`src/rtl/maindec_mc.sv`:
```
// Multicycle LEGv8 main controller.
// Latches the opcode in FETCH, classifies it, and sequences
// FETCH -> DECODE -> EXEC -> MEM -> WB. Data-memory accesses wait on
// mem_ready, with a timeout counter that reports a memory fault.
module maindec_mc #(
  parameter int OPW         = 11,
  parameter bit EN_CBNZ     = 1'b1,
  parameter int TO_W        = 4,
  parameter int MEM_TIMEOUT = 15
) (
  input  logic           clk,
  input  logic           reset,
  input  logic           instr_valid,
  input  logic [OPW-1:0] Op,
  input  logic           mem_ready,
  output logic           Reg2Loc,
  output logic           ALUSrc,
  output logic           MemtoReg,
  output logic           RegWrite,
  output logic           MemRead,
  output logic           MemWrite,
  output logic           Branch,
  output logic [1:0]     ALUOp,
  output logic           BranchNZ,
  output logic           UncondBranch,
  output logic           IRWrite,
  output logic           PCWrite,
  output logic           busy,
  output logic           illegal,
  output logic           mem_fault,
  output logic [2:0]     state
);

  typedef enum logic [2:0] {
    S_FETCH  = 3'd0,
    S_DECODE = 3'd1,
    S_EXEC   = 3'd2,
    S_MEM    = 3'd3,
    S_WB     = 3'd4
  } state_t;

  typedef enum logic [2:0] {
    C_ILL  = 3'd0,
    C_LDUR = 3'd1,
    C_STUR = 3'd2,
    C_CBZ  = 3'd3,
    C_CBNZ = 3'd4,
    C_RT   = 3'd5,
    C_ADDI = 3'd6,
    C_B    = 3'd7
  } cls_t;

  state_t           r_state;
  state_t           w_next;
  logic [OPW-1:0]   r_op;
  logic [TO_W-1:0]  r_cnt;
  logic [10:0]      w_op11;
  cls_t             w_cls;
  logic             w_cnt_clr;
  logic             w_cnt_inc;

  logic       w_reg2loc, w_alusrc, w_memtoreg, w_regwrite;
  logic       w_memread, w_memwrite, w_branch, w_bnz, w_ub;
  logic       w_irwrite, w_pcwrite, w_illegal, w_fault;
  logic [1:0] w_aluop;

  assign w_op11 = r_op[10:0];

  // Classify the latched opcode; CBNZ is trapped when not enabled.
  always_comb begin
    w_cls = C_ILL;
    casez (w_op11)
      11'b11111000010: w_cls = C_LDUR;
      11'b11111000000: w_cls = C_STUR;
      11'b10110100???: w_cls = C_CBZ;
      11'b10110101???: begin
        if (EN_CBNZ) begin
          w_cls = C_CBNZ;
        end else begin
          w_cls = C_ILL;
        end
      end
      11'b10001011000: w_cls = C_RT;
      11'b11001011000: w_cls = C_RT;
      11'b10001010000: w_cls = C_RT;
      11'b10101010000: w_cls = C_RT;
      11'b1001000100?: w_cls = C_ADDI;
      11'b000101?????: w_cls = C_B;
      default:         w_cls = C_ILL;
    endcase
  end

  // Next-state and per-state datapath controls.
  always_comb begin
    w_next     = r_state;
    w_reg2loc  = 1'b0;
    w_alusrc   = 1'b0;
    w_memtoreg = 1'b0;
    w_regwrite = 1'b0;
    w_memread  = 1'b0;
    w_memwrite = 1'b0;
    w_branch   = 1'b0;
    w_aluop    = 2'b00;
    w_bnz      = 1'b0;
    w_ub       = 1'b0;
    w_irwrite  = 1'b0;
    w_pcwrite  = 1'b0;
    w_illegal  = 1'b0;
    w_fault    = 1'b0;
    w_cnt_clr  = 1'b0;
    w_cnt_inc  = 1'b0;

    // Class controls are held from EXEC until the instruction retires.
    if (r_state == S_EXEC || r_state == S_MEM || r_state == S_WB) begin
      case (w_cls)
        C_LDUR: w_alusrc = 1'b1;
        C_STUR: begin
          w_alusrc  = 1'b1;
          w_reg2loc = 1'b1;
        end
        C_CBZ, C_CBNZ: begin
          w_reg2loc = 1'b1;
          w_aluop   = 2'b01;
        end
        C_RT: w_aluop = 2'b10;
        C_ADDI: begin
          w_reg2loc = 1'b1;
          w_alusrc  = 1'b1;
          w_aluop   = 2'b10;
        end
        default: w_aluop = 2'b00;
      endcase
    end else begin
      w_aluop = 2'b00;
    end

    case (r_state)
      S_FETCH: begin
        w_irwrite = instr_valid;
        if (instr_valid) begin
          w_next = S_DECODE;
        end else begin
          w_next = S_FETCH;
        end
      end
      S_DECODE: begin
        if (w_cls == C_ILL) begin
          w_illegal = 1'b1;
          w_pcwrite = 1'b1;
          w_next    = S_FETCH;
        end else begin
          w_next = S_EXEC;
        end
      end
      S_EXEC: begin
        w_cnt_clr = 1'b1;
        case (w_cls)
          C_RT, C_ADDI:   w_next = S_WB;
          C_LDUR, C_STUR: w_next = S_MEM;
          C_CBZ: begin
            w_branch  = 1'b1;
            w_pcwrite = 1'b1;
            w_next    = S_FETCH;
          end
          C_CBNZ: begin
            w_branch  = 1'b1;
            w_bnz     = 1'b1;
            w_pcwrite = 1'b1;
            w_next    = S_FETCH;
          end
          C_B: begin
            w_ub      = 1'b1;
            w_pcwrite = 1'b1;
            w_next    = S_FETCH;
          end
          default: w_next = S_FETCH;
        endcase
      end
      S_MEM: begin
        w_memread  = (w_cls == C_LDUR);
        w_memwrite = (w_cls == C_STUR);
        // A ready response wins over a timeout in the same cycle.
        if (mem_ready) begin
          if (w_cls == C_LDUR) begin
            w_next = S_WB;
          end else begin
            w_pcwrite = 1'b1;
            w_next    = S_FETCH;
          end
        end else if (r_cnt == TO_W'(MEM_TIMEOUT)) begin
          w_fault = 1'b1;
          w_next  = S_FETCH;
        end else begin
          w_cnt_inc = 1'b1;
        end
      end
      S_WB: begin
        w_regwrite = 1'b1;
        w_pcwrite  = 1'b1;
        w_memtoreg = (w_cls == C_LDUR);
        w_next     = S_FETCH;
      end
      default: w_next = S_FETCH;
    endcase
  end

  // State register.
  always_ff @(posedge clk or posedge reset) begin
    if (reset) begin
      r_state <= S_FETCH;
    end else begin
      r_state <= w_next;
    end
  end

  // Opcode latch: Op is only sampled when a fetch is accepted.
  always_ff @(posedge clk or posedge reset) begin
    if (reset) begin
      r_op <= '0;
    end else if (r_state == S_FETCH && instr_valid) begin
      r_op <= Op;
    end else begin
      r_op <= r_op;
    end
  end

  // Memory timeout counter: cleared entering MEM, counts idle MEM cycles.
  always_ff @(posedge clk or posedge reset) begin
    if (reset) begin
      r_cnt <= '0;
    end else if (w_cnt_clr) begin
      r_cnt <= '0;
    end else if (w_cnt_inc) begin
      r_cnt <= r_cnt + TO_W'(1);
    end else begin
      r_cnt <= r_cnt;
    end
  end

  // Every strobe is forced low while reset is asserted.
  assign Reg2Loc      = w_reg2loc  & ~reset;
  assign ALUSrc       = w_alusrc   & ~reset;
  assign MemtoReg     = w_memtoreg & ~reset;
  assign RegWrite     = w_regwrite & ~reset;
  assign MemRead      = w_memread  & ~reset;
  assign MemWrite     = w_memwrite & ~reset;
  assign Branch       = w_branch   & ~reset;
  assign ALUOp        = reset ? 2'b00 : w_aluop;
  assign BranchNZ     = w_bnz      & ~reset;
  assign UncondBranch = w_ub       & ~reset;
  assign IRWrite      = w_irwrite  & ~reset;
  assign PCWrite      = w_pcwrite  & ~reset;
  assign illegal      = w_illegal  & ~reset;
  assign mem_fault    = w_fault    & ~reset;
  assign busy         = (r_state != S_FETCH);
  assign state        = r_state;

endmodule

```
`config.mk`:
```
export PLATFORM = ihp-sg13g2
export DESIGN_NAME = maindec_mc
export DESIGN_NICKNAME = d
export VERILOG_FILES = /design/src/rtl/maindec_mc.sv
export SDC_FILE = /design/constraint.sdc
export NUM_CORES = 1
export LEC_CHECK = 0
export BUFFER_PORTS_ARGS = -buffer_cell sg13g2_buf_2
export CAP_MARGIN = 30
export CORE_AREA = 20 20 83 86
export CTS_CLUSTER_SIZE = 5
export DETAILED_ROUTE_END_ITERATION = 10
export DIE_AREA = 0 0 103 106
export PLACE_DENSITY = 0.76
export SYNTH_ARGS = -nofsm -noshare
export SYNTH_HDL_FRONTEND = slang
export SYNTH_SLANG_ARGS = --single-unit
```
`constraint.sdc`:
```
create_clock -name clk -period 1.5 [get_ports clk]
set_input_delay 0.075 -clock clk [delete_from_list [all_inputs] [get_ports clk]]
set_output_delay 0.075 -clock clk [all_outputs]
set_load 0.1 [all_outputs]
```
# Word-level counts from Yosys, hierarchy flattened
# Cells that the tools add are included.
# Widths: inputs -> output; s select.
[classes] n_addsub=1 n_mul=0 div=0 n_lt_le_gt_ge=0 n_eq_ne=23 shifts=0 n_mux=41 bitwise_logic=14 reduce_logical=14
[op_table] op="$eq 11x11->1 const B" count=6
[op_table] op="$mux 1" count=28
[op_table] op="$pmux 3 s7" count=1
[op_table] op="$eq 8x8->1 const B" count=2
[op_table] op="$eq 3x3->1 const B" count=5
[op_table] op="$and 1x1->1" count=13
[op_table] op="$eq 3x2->1 const B" count=4
[op_table] op="$pmux 3 s4" count=1
[op_table] op="$eq 10x10->1 const B" count=1
[op_table] op="$mux 3" count=3
[op_table] op="$mux 4" count=2
[op_table] op="$reduce_or 4->1" count=2
[op_table] op="$eq 3x1->1 const B" count=2
[op_table] op="$eq 6x3->1 const B" count=1
[op_table] op="$logic_not 3->1" count=2
[op_table] op="$mux 2" count=3
[op_table] op="$pmux 3 s2" count=1
[op_table] op="$reduce_or 2->1" count=3
[op_table] op="$reduce_or 3->1" count=2
[op_table] op="$add 4x1->4 const B" count=1
[op_table] op="$eq 4x4->1 const B" count=1
[op_table] op="$pmux 1 s4" count=1
[op_table] op="$pmux 2 s2" count=1
[op_table] op="$ne 3x2->1 const B" count=1
[op_table] op="other kinds (5)" count=6
[totals] ff_bits=18 latch_bits=0 mem_bits_rw=0 romBits=0 input_bits=15 output_inout_bits=19 wordCells=96 mem_count=0

# Longest topological paths before layout
# Gate-level depths: netlist of run 1.
[logic_depth] word_depth=8 depth_mapped=6

# Worst setup path before layout of run 1
# Ideal clock, no wire load.
[synth_timing] kind="reg2out" from="register r_state[1] (netlist: state[1])" to="output BranchNZ" arrival_ns=1.964 required_ns=1.425 path_slack_ns=-0.539 stages_incl_launch_ff=5 n_path_buf=0 path_cell_list="dfrbpq_1 nand2b_1 nor3_1 nor2b_1 and2_1"
[synth_via] elab_chain_cells=3
[synth_lines] item="from (decl)" line="53" source="state_t r_state;"
[synth_lines] item="from (signal assigned)" line="212" source="r_state <= w_next;"
[synth_lines] item="$eq 3x2->1" line="137" source="case (r_state)"
[synth_lines] item="$mux 1" line="137"
[synth_lines] item="$and 1x1->1" line="249" source="assign BranchNZ = w_bnz & ~reset;"
[synth_lines] item="to (decl)" line="24" source="output logic BranchNZ,"
# Every way passes these cells.

# Final worst setup path of run 1
[layout_timing] from="register r_op[5]" to="output illegal"
[layout_via] elab_chain_cells=7
[layout_lines] item="from (decl)" line="55" source="logic [OPW-1:0] r_op;"
[layout_lines] item="from (signal assigned)" line="221" source="r_op <= Op;"
[layout_lines] item="from (signal assigned)" line="223" source="r_op <= r_op;"
[layout_lines] item="$eq 11x11->1" line="72" source="casez (w_op11)"
[layout_lines] item="$reduce_or 4->1 (no source line)"
[layout_lines] item="$pmux 3 s7 *" line="72"
[layout_lines] item="$logic_not 3->1 *" line="147" source="if (w_cls == C_ILL) begin"
[layout_lines] item="$mux 1 *" line="147"
[layout_lines] item="$mux 1 *" line="137"
[layout_lines] item="$and 1x1->1 *" line="253" source="assign illegal = w_illegal & ~reset;"
[layout_lines] item="to (decl)" line="29" source="output logic illegal,"
# Every way passes the cells marked *; elsewhere a longest branch is shown, timed or not.

==> flow_summary.rst, run 1 <==
.. list-table::
   :header-rows: 1

   * - Metric
     - Value
   * - Number of antenna-violating nets in the routed design
     - 0
   * - Compound-Gate Fraction of Synth Area
     - 9.53%
   * - Synth Warn #
     - 1
   * - Data required time of the critical path
     - around 1.4 ns
   * - Flop and latch count out of synthesis
     - 18
   * - Final Power
     - between 0.001 and 0.0015 W
   * - Worst slack on hold paths
     - between 0.05 and 0.06 ns
   * - Insertion delay to the later sink of the worst-skew pair
     - about 0.20 ns
   * - Static power due to leakage
     - about 97 nW
   * - Outcome
     - complete, no violations
   * - Clock tree root buffer cell
     - sg13g2_buf_2
   * - Post-synth design cell area
     - 0.00190 mm²
   * - Type of the worst min-delay path
     - in -> reg
   * - Clock tree from TritonCTS
     - built
   * - Worst setup EP type
     - output pin
   * - Unrepaired setup endpoints after global routing
     - yes
   * - GRT overflow
     - 0
   * - Leading cell type in the layout, fill and taps excluded
     - sg13g2_buf_2
   * - Vias post-DR
     - 1019
   * - Maximum fanout encountered on the critical timing path
     - 4
   * - Top library cells by usage in the layout, fill and taps aside
     - sg13g2_buf_2, sg13g2_nor2_1, sg13g2_buf_1
   * - Initial detailed-routing violation count
     - 110
   * - H-Tree Level Count
     - 2
   * - Remaining max-slew budget at the tightest pin
     - about 91%
   * - Area share of xor/xnor cells in the synthesized design
     - 0%
   * - Half-perimeter wire length after detailed placement
     - around 3200 µm
   * - Total number of tap cells
     - 0
   * - Startpoint of the worst-slack reg-to-reg timing path
     - r_op[5]$_DFFE_PP0P_
   * - Power Density
     - about 500 mW/mm²
   * - Die height
     - approximately 110 µm
   * - Simple-gate area share of the yosys netlist
     - slightly below 30%
   * - Wire length of the first global-routing pass
     - between 6000 and 7000 µm
   * - IO Port Bufs
     - 33
   * - Die outline width
     - just over 100 µm
   * - Count of final max-slew check failures
     - 0
   * - Weighted congestion at the end of routability-driven global placement
     - ~0.52
   * - Initial standard-cell utilization of the core
     - about half
   * - Number of placed I/O pins
     - 34
   * - Largest net degree at the start of global routing
     - 9
   * - Share of cells above drive strength 1
     - 34.5%
   * - Share of the clock period used by the worst path
     - ~94%
   * - # diodes
     - 0
   * - Register-to-register path setup slack
     - ~0.31 ns
   * - Setup violations, final
     - 0
   * - Die area
     - approximately 0.011 mm²
   * - Maximum buffer depth of the clock tree
     - 2
   * - Hold_buf cts
     - 0
   * - Setup crit start kind
     - register
   * - Arrival time of the worst setup path
     - between 1 and 1.5 ns
   * - Main combinational cell family by area after synthesis
     - simple AND/OR/NAND/NOR gates
   * - Timing startpoint of the critical path
     - r_op[5]$_DFFE_PP0P_
   * - Slew @ Worst Pin
     - around 0.24 ns
   * - Syn Inst Count
     - around 120
   * - Core outline area
     - 0.00377 mm²
   * - Largest voltage drop on the vdd net
     - around 0.0038 V
   * - Upper clock frequency limit
     - between 700 and 800 MHz
   * - Remaining routing DRC violations
     - 0
   * - Number of global-route vias before repair
     - between 1000 and 1500
   * - Initial antenna violation count
     - 0
   * - Reported max-cap violation count
     - 0
   * - Clock period minus final worst setup slack
     - roughly 1.4 ns
   * - Synth Area per Inst
     - roughly 16 µm²
   * - Number of filler cells placed in the layout
     - 210
   * - Number of buffers added by the clock tree synthesis step
     - 5
   * - Area delta synth->final
     - 26.6%
   * - Mux share of post-synthesis cell area
     - about 12%
   * - Final Skew
     - between 0.002 and 0.003 ns
   * - Number of nets in the synthesized netlist
     - around 130
   * - Final wirelength
     - around 4200 µm
   * - End of the worst register-to-register path
     - state[2]$_DFFE_PP0P_
   * - Count of cell types in the netlist
     - 27
   * - Pins over their fanout limit
     - 0
   * - Number of non-filler instances in the completed layout
     - between 150 and 200
   * - Routed len/inst
     - approximately 25 µm
   * - Critical path type
     - reg -> out
   * - Number of placement rows
     - 16
   * - Final worst-path setup slack
     - between 0.08 and 0.09 ns
   * - First drt pass iteration count
     - 4
   * - Depth of the worst register-to-register path
     - 6
   * - Total instance count after detailed placement
     - about 150
   * - Number of hold violations in the final report
     - 0
   * - Worst slack at placement
     - 0.251 ns
   * - Total Routing Usage GR
     - around 5.6%
   * - Clk slew on worst S/H paths
     - roughly 0.060 ns
   * - Routed via count divided by cell count
     - about 6
   * - End point of the critical path
     - illegal
   * - # nets final
     - around 180
   * - Clock sinks
     - 18
   * - Sequential-to-total area share from yosys stat
     - 46.3%
critical path: stages (launching register included):
cell and delay [ns]:
sg13g2_dfrbpq_2 0.21, sg13g2_nand2b_2 0.12, sg13g2_nor4_2 0.21, sg13g2_nand4_1 0.21, sg13g2_nand3b_1 0.13, sg13g2_nor2_1 0.06
sg13g2_buf_2 0.19
final cells by class:
class | instances | area (µm²) | area share, %
clock buffer | 5 | 45.4 | 1.88
clock inverter | 2 | 10.9 | 0.452
inverter | 7 | 38.1 | 1.58
multi-input combinational | 90 | 996 | 41.3
sequential | 18 | 894 | 37.1
timing repair buffer | 46 | 425 | 17.6
flip-flops by register name, indices dropped and copies added (netlist names):
register,flops
r_cnt,4
state,3
r_op,11
per-stage QoR:
step / setup TNS (ns) / utilization [%] / area [µm²]
floorplan: -0.0530 / - / 1950
global placement: 0 / 59.7 / 2250
detailed placement: 0 / 59.7 / 2250
CTS: 0 / 61.2 / 2310
global route: -0.0356 / 63.8 / 2410
finish: 0 / 63.8 / 2410
logic make-up after synthesis:
group	after synthesis
and+or+nand+nor	61
DFF	18
AOI/OAI and AO/OA	17
muxes	12
buffers and inverters	10
metal layers:
layer / global-route usage (%) / wire (µm) / up-vias
Metal5: 0 / 3 / -
Metal2: 14.2 / 2190 / 463
Metal4: 0.230 / 166 / 2
Metal3: 8.82 / 1890 / 33
Metal1: - / - / 521
how the worst min path moves through the flow:
stage                            from                    to  slack [ns]  cells after the start
after floorplan           instr_valid  state[0]$_DFFE_PP0P_        0.20                      1
after global placement          Op[3]   r_op[3]$_DFFE_PP0P_        0.27                      2
after detailed placement       Op[10]  r_op[10]$_DFFE_PP0P_        0.27                      2
after CTS                      Op[10]  r_op[10]$_DFFE_PP0P_        0.05                      2
after global routing           Op[10]  r_op[10]$_DFFE_PP0P_        0.03                      2
final                          Op[10]  r_op[10]$_DFFE_PP0P_        0.06                      2
power by group:
part / total [W] / switching [W] / internal [W]
registers: 0.000785 / 0.0000501 / 0.000735
logic: 0.000219 / 0.000115 / 0.000103
clock network: 0.000186 / 0.000115 / 0.0000703
total: 0.00119 / 0.000281 / 0.000909
Yosys cell counts, drive strengths merged:
cell type / instances / area share, %
nor2b: 4 / 1.9
a21oi: 8 / 3.8
and2: 1 / 0.48
dfrbpq: 18 / 46
nand4: 4 / 2.3
a221oi: 1 / 0.76
nor4: 2 / 1.7
and3: 2 / 1.3
nor2: 21 / 8.0
inv: 7 / 2.0
nand2b: 6 / 3.1
buf: 3 / 1.6
mux2: 12 / 12
and4: 1 / 0.86
nand3b: 2 / 1.3
or2: 2 / 0.95
a22oi: 2 / 1.1
nand2: 7 / 2.7
nor3: 6 / 2.9
a21o: 5 / 3.3
nand3: 3 / 1.4
o21ai: 1 / 0.48
timing repair:
action                     4_1_cts  5_1_grt
setup endpoints to repair        0        9
resized for setup                0       12
hold endpoints to repair         0        0
setup buffers                    0        7
(Power assumes the default switching activity.)
==> run 2, diff against run 1 <==
- CORE_AREA: 20 20 83 86 -> default
- CORE_MARGIN: default -> 20
- CORE_UTILIZATION: default -> 40
- DIE_AREA: 0 0 103 106 -> default
- PLACE_DENSITY: 0.76 -> default
- RECOVER_POWER: default -> 100
==> flow_summary.rst, run 2 (synthesis results as in run 1) <==
.. list-table::
   :header-rows: 1

   * - Metric
     - Value
   * - Max FFs per register
     - 11
   * - Static power due to leakage
     - between 100 and 150 nW
   * - Critical path type
     - reg -> out
   * - Worst slack at placement
     - between 0.15 and 0.2 ns
   * - Clk slew on worst S/H paths
     - 0.06 ns
   * - Final Skew
     - 0.00498 ns
   * - Maximum fanout encountered on the critical timing path
     - 5
   * - Die area
     - roughly 0.012 mm²
   * - Clock sinks
     - 18
   * - Initial antenna violation count
     - 0
   * - Initial standard-cell utilization of the core
     - 43.2%
   * - Worst slack on hold paths
     - between 0.07 and 0.08 ns
   * - Clock period minus final worst setup slack
     - 1.41 ns
   * - Worst setup EP type
     - output pin
   * - Setup crit start kind
     - register
   * - Routed len/inst
     - between 20 and 30 µm
   * - Upper clock frequency limit
     - between 700 and 800 MHz
   * - Area taken by multi-input logic gates
     - around 980 µm²
   * - H-Tree Level Count
     - 2
   * - Top library cells by usage in the layout, fill and taps aside
     - sg13g2_buf_2, sg13g2_nor2_1, sg13g2_buf_1
   * - Largest voltage drop on the vdd net
     - between 0.003 and 0.004 V
   * - Area delta synth->final
     - 25.1%
   * - Sequential cell area
     - about 900 µm²
   * - Outcome
     - complete, no violations
   * - Number of filler cells placed in the layout
     - ~250
   * - Switch share
     - around 23%
   * - Maximum buffer depth of the clock tree
     - 2
   * - Vias post-DR
     - 986
   * - Clock tree root buffer cell
     - sg13g2_buf_2
   * - Die outline width
     - about 110 µm
   * - GRT overflow
     - 0
   * - Share of power burned in the clock network
     - 15.2%
   * - Data required time of the critical path
     - between 1 and 1.5 ns
   * - Core outline area
     - roughly 0.0044 mm²
   * - Pins over their fanout limit
     - 0
   * - Register-to-register path setup slack
     - roughly 0.28 ns
   * - Internal
     - 0.000897 W
   * - Timing startpoint of the critical path
     - r_op[8]$_DFFE_PP0P_
   * - # diodes
     - 0
   * - Routed via count divided by cell count
     - between 5 and 6
   * - Switching power
     - 0.000265 W
   * - First drt pass iteration count
     - 4
   * - IO Port Bufs
     - 33
   * - Wire length of the first global-routing pass
     - roughly 6500 µm
   * - Leading cell type in the layout, fill and taps excluded
     - sg13g2_buf_2
   * - Weighted congestion at the end of routability-driven global placement
     - between 0.5 and 0.6
   * - Number of antenna-violating nets in the routed design
     - 0
   * - Die height
     - approximately 110 µm
   * - Reported max-cap violation count
     - 0
   * - Largest net degree at the start of global routing
     - 9
   * - Remaining routing DRC violations
     - 0
   * - Half-perimeter wire length after detailed placement
     - between 3000 and 4000 µm
   * - Number of placed I/O pins
     - 34
   * - Initial detailed-routing violation count
     - between 50 and 60
   * - Unrepaired setup endpoints after global routing
     - yes
   * - Total number of tap cells
     - 0
   * - Type of the worst min-delay path
     - in -> reg
   * - Power Density
     - around 490 mW/mm²
   * - Insertion delay to the later sink of the worst-skew pair
     - ~0.19 ns
   * - Portion of total power attributed to combinational logic
     - between 10% and 20%
   * - Number of hold violations in the final report
     - 0
   * - Share of the clock period used by the worst path
     - a little over nine tenths
   * - Slew @ Worst Pin
     - approximately 0.42 ns
   * - Largest Register
     - r_op
   * - Number of placement rows
     - 17
   * - Clock tree from TritonCTS
     - built
   * - Arrival time of the worst setup path
     - 1.34 ns
   * - Beginning of the worst hold path
     - Op[0]
   * - Number of global-route vias before repair
     - 1004
   * - Startpoint of the worst-slack reg-to-reg timing path
     - r_op[5]$_DFFE_PP0P_
   * - Part of the total power dissipated in sequential elements
     - 66.9%
   * - Setup violations, final
     - 0
   * - Share of cells above drive strength 1
     - 26.2%
   * - Number of buffers added by the clock tree synthesis step
     - 5
   * - Remaining max-slew budget at the tightest pin
     - between 80% and 90%
   * - Final wirelength
     - 4210 µm
   * - # nets final
     - roughly 180
   * - Total Routing Usage GR
     - between 5 and 6%
   * - Count of final max-slew check failures
     - 0
   * - Final worst-path setup slack
     - ~0.090 ns
-- run 2: cell count changes in the layout (fill, tap and decap cells not counted) --
cell,delta
sg13g2_nor3_2,-2
sg13g2_buf_4,+1
sg13g2_dfrbpq_2,-6
sg13g2_dfrbpq_1,+6
sg13g2_and3_2,-1
sg13g2_buf_1,+5
sg13g2_and3_1,+1
sg13g2_nor3_1,+2
sg13g2_buf_2,-6
-- run 2: metrics by stage --
| stage | cell area, µm² | power (W) | cells | setup TNS [ns] | utilization [%] |
|---|---|---|---|---|---|
| finish | 2380 | 0.00116 | 168 | 0 | 54.0 |
| global route | 2380 | 0.00121 | 168 | -0.0415 | 54.0 |
| CTS | 2330 | 0.00116 | 163 | 0 | 52.8 |
| detailed placement | 2250 | 0.000990 | 153 | 0 | 51.0 |
| global placement | 2250 | 0.000984 | 153 | 0 | 51.0 |
| floorplan | 1950 | 0.000936 | 118 | -0.0530 | - |
-- run 2: cell type report --
cell class	count	area share, %
clock buffer	5	1.91
sequential	18	37.1
timing repair buffer	46	17.7
inverter	7	1.60
multi-input combinational	90	41.2
clock inverter	2	0.457
-- run 2: power groups by stage --
| stage | registers [W] | logic, W | clock network [W] |
|---|---|---|---|
| 5_1_grt | 0.000786 | 0.000225 | 0.000198 |
| 3_3_place_gp | 0.000787 | 0.000197 | 0 |
| 3_5_place_dp | 0.000789 | 0.000202 | 0 |
| 4_1_cts | 0.000779 | 0.000203 | 0.000182 |
| 2_1_floorplan | 0.000783 | 0.000153 | 0 |
| 6_report | 0.000778 | 0.000208 | 0.000177 |
-- run 2: what timing repair did --
| item | in CTS | in global routing |
|---|---|---|
| setup buffers | 3 | 5 |
| gates resized for setup | 0 | 8 |
| endpoints found under the setup margin | 1 | 9 |
| hold buffers | 0 | 0 |
| pin swaps | 1 | 2 |
-- run 2: layer usage --
metal	global-route usage [%]	vias up	wire (µm)
Metal1	-	522	-
Metal2	12.1	444	2130
Metal3	8.54	18	2000
Metal4	0	2	73
Metal5	0	-	7
-- run 2: path summary, 6_finish.rpt --
check / endpoint / cells after the start
max in group asynchronous: r_op[5]$_DFFE_PP0P_ / 3
min: r_op[0]$_DFFE_PP0P_ / 2
max reg2reg: state[2]$_DFFE_PP0P_ / 7
min reg2reg: r_cnt[3]$_DFFE_PP0P_ / 2
max: PCWrite / 6
min in group asynchronous: r_op[2]$_DFFE_PP0P_ / 2
-- run 2: critical path, stage by stage, from the launching register on --
cell and delay, ns:
sg13g2_dfrbpq_1 0.22, sg13g2_nor2b_2 0.11, sg13g2_and3_1 0.11, sg13g2_a22oi_1 0.14, sg13g2_nand3b_1 0.22, sg13g2_o21ai_1 0.15, sg13g2_buf_4 0.20
==> run 3, diff against run 2 <==
- REMOVE_ABC_BUFFERS: default -> 1
- clock period: 1.5 -> 1.4 ns (I/O delays scaled with it)
==> flow_summary.rst, run 3 (synthesis results as in run 1) <==
.. list-table::
   :header-rows: 1

   * - Metric
     - Value
   * - Hold_buf cts
     - 0
   * - CP peak stage delay
     - about 0.21 ns
   * - Share of the clock period used by the worst path
     - between 90% and 100%
   * - Area delta synth->final
     - 32.5%
   * - Initial standard-cell utilization of the core
     - 43.2%
   * - Total number of tap cells
     - 0
   * - Worst slack on hold paths
     - 0.0690 ns
   * - Die height
     - 109 µm
   * - Initial antenna violation count
     - 0
   * - Data required time of the critical path
     - between 1 and 1.5 ns
   * - Number of global-route vias before repair
     - roughly 970
   * - Outcome
     - complete, no violations
   * - Master of the slowest instance on the critical path
     - sg13g2_nor4_2
   * - Remaining routing DRC violations
     - 0
   * - # nets final
     - around 190
   * - Initial detailed-routing violation count
     - between 40 and 50
   * - Number of non-filler instances in the completed layout
     - roughly 170
   * - Number of placement rows
     - 17
   * - Clock tree root buffer cell
     - sg13g2_buf_2
   * - Count of final max-slew check failures
     - 0
   * - Number of hold violations in the final report
     - 0
   * - Arrival time of the worst setup path
     - roughly 1.3 ns
   * - Remaining max-slew budget at the tightest pin
     - between 80% and 90%
   * - Setup violations, final
     - 0
   * - IO Port Bufs
     - 33
   * - H-Tree Level Count
     - 2
   * - Total instance count after detailed placement
     - roughly 160
   * - Half-perimeter wire length after detailed placement
     - about 3300 µm
   * - Core outline area
     - approximately 0.0044 mm²
   * - GRT overflow
     - 0
   * - Switch share
     - a little under a quarter
   * - Clock tree from TritonCTS
     - built
   * - Number of antenna-violating nets in the routed design
     - 0
   * - Weighted congestion at the end of routability-driven global placement
     - 0.537
   * - Routed len/inst
     - 24.1 µm
   * - Maximum buffer depth of the clock tree
     - 2
   * - Wire length of the first global-routing pass
     - about 6500 µm
   * - Portion of total power attributed to combinational logic
     - about a fifth
   * - Insertion delay to the later sink of the worst-skew pair
     - ~0.19 ns
   * - Final Skew
     - between 0.005 and 0.006 ns
   * - Max FFs per register
     - 11
   * - Static power due to leakage
     - approximately 130 nW
   * - Final Power
     - roughly 0.0013 W
   * - Routed via count divided by cell count
     - between 5 and 6
   * - Die area
     - 0.0119 mm²
   * - Pins over their fanout limit
     - 0
   * - Slew @ Worst Pin
     - approximately 0.43 ns
   * - Vias post-DR
     - about 1000
   * - Reported max-cap violation count
     - 0
   * - Leading cell type in the layout, fill and taps excluded
     - sg13g2_buf_2
   * - # diodes
     - 0
   * - Final wirelength
     - 4150 µm
   * - Switching power
     - 0.000293 W
   * - Number of placed I/O pins
     - 34
   * - Largest Register
     - r_op
   * - Largest voltage drop on the vdd net
     - between 0.003 and 0.004 V
   * - Top library cells by usage in the layout, fill and taps aside
     - sg13g2_buf_2, sg13g2_nor2_1, sg13g2_buf_1
   * - Die outline width
     - between 100 and 150 µm
   * - Largest net degree at the start of global routing
     - 9
   * - Clock sinks
     - 18
   * - Power Density
     - 503 mW/mm²
   * - Upper clock frequency limit
     - approximately 740 MHz
   * - Share of cells above drive strength 1
     - between 30% and 40%
   * - Worst setup EP type
     - output pin
   * - Depth of the worst register-to-register path
     - 4
   * - Critical path type
     - reg -> out
   * - Internal
     - around 0.001 W
   * - Setup crit start kind
     - register
   * - First drt pass iteration count
     - 4
   * - Clock period minus final worst setup slack
     - between 1 and 1.5 ns
   * - Total Routing Usage GR
     - slightly below 5%
   * - Clk slew on worst S/H paths
     - 0.06 ns
   * - Part of the total power dissipated in sequential elements
     - 66.2%
   * - Critical path cell sequence
     - nand2b_2 -> nor4_2 -> nand3_1 -> a221oi_1 -> o21ai_1 -> buf_8
   * - Share of power burned in the clock network
     - 15.1%
   * - Unrepaired setup endpoints after global routing
     - yes
   * - Cell depth of the worst min-delay path
     - 2
   * - Maximum fanout encountered on the critical timing path
     - 4
   * - Type of the worst min-delay path
     - in -> reg
   * - Number of buffers added by the clock tree synthesis step
     - 5
-- run 3: cell count changes in the layout (fill, tap and decap cells not counted), sizes merged --
| cell | delta |
|---|---|
| buf | +4 |
-- run 3: what timing repair did --
item	4_1_cts	5_1_grt
gates resized for setup	5	26
pin swaps	1	8
setup buffers	1	9
endpoints found under the setup margin	5	11
-- run 3: final timing paths --
kind                                       from                    to  slack [ns]
setup / recovery            r_op[5]$_DFFE_PP0P_               PCWrite        0.05
hold / removal                           Op[10]  r_op[10]$_DFFE_PP0P_        0.07
setup reg to reg           state[0]$_DFFE_PP0P_   r_op[6]$_DFFE_PP0P_        0.22
hold reg to reg            r_cnt[3]$_DFFE_PP0P_  r_cnt[3]$_DFFE_PP0P_        0.32
max in group asynchronous                 reset  r_cnt[2]$_DFFE_PP0P_        0.79
min in group asynchronous                 reset  r_op[10]$_DFFE_PP0P_        0.33
-- run 3: layout make-up --
cell class / count / area (µm²)
repair buffers: 50 / 533
clock inverters: 2 / 10.9
multi-input cells: 90 / 1010
flip-flops and latches: 18 / 889
clock buffers: 5 / 45.4
fillers: 248 / 1890
inverters: 7 / 38.1
-- run 3: power groups by stage --
stage	combinational (W)	clock [W]	sequential (W)
2_1_floorplan	0.000155	0	0.000839
3_3_place_gp	0.000212	0	0.000840
3_5_place_dp	0.000215	0	0.000844
4_1_cts	0.000217	0.000195	0.000833
5_1_grt	0.000256	0.000220	0.000847
6_report	0.000238	0.000191	0.000841
-- run 3: through the flow --
stage	setup TNS [ns]	setup WS (ns)	instance area, µm²	util, %
final	0	0.0507	2520	57.2
after floorplan	-4.90	-0.868	1870	-
after global placement	0	0.201	2220	50.4
after CTS	0	0.0147	2320	52.7
after global routing	-0.121	-0.0453	2520	57.2
after detailed placement	0	0.163	2220	50.4
-- run 3: worst max-delay path: cells and delay by family, from the launching register on --
kind	cells	cell delay [ns]
and+or+nand+nor	3	0.46
buffers and inverters	1	0.13
DFF	1	0.20
AOI/OAI and AO/OA	2	0.30
-- run 3: metal layers --
metal | vias to the layer above | track usage, % | routed length [µm] | part of all wire, %
Metal1 | 532 | - | - | -
Metal2 | 458 | 13.0 | 2300 | 55
Metal3 | 21 | 7.61 | 1790 | 43
Metal4 | 2 | 0 | 51 | 1.2
Metal5 | - | 0 | 7 | 0.17
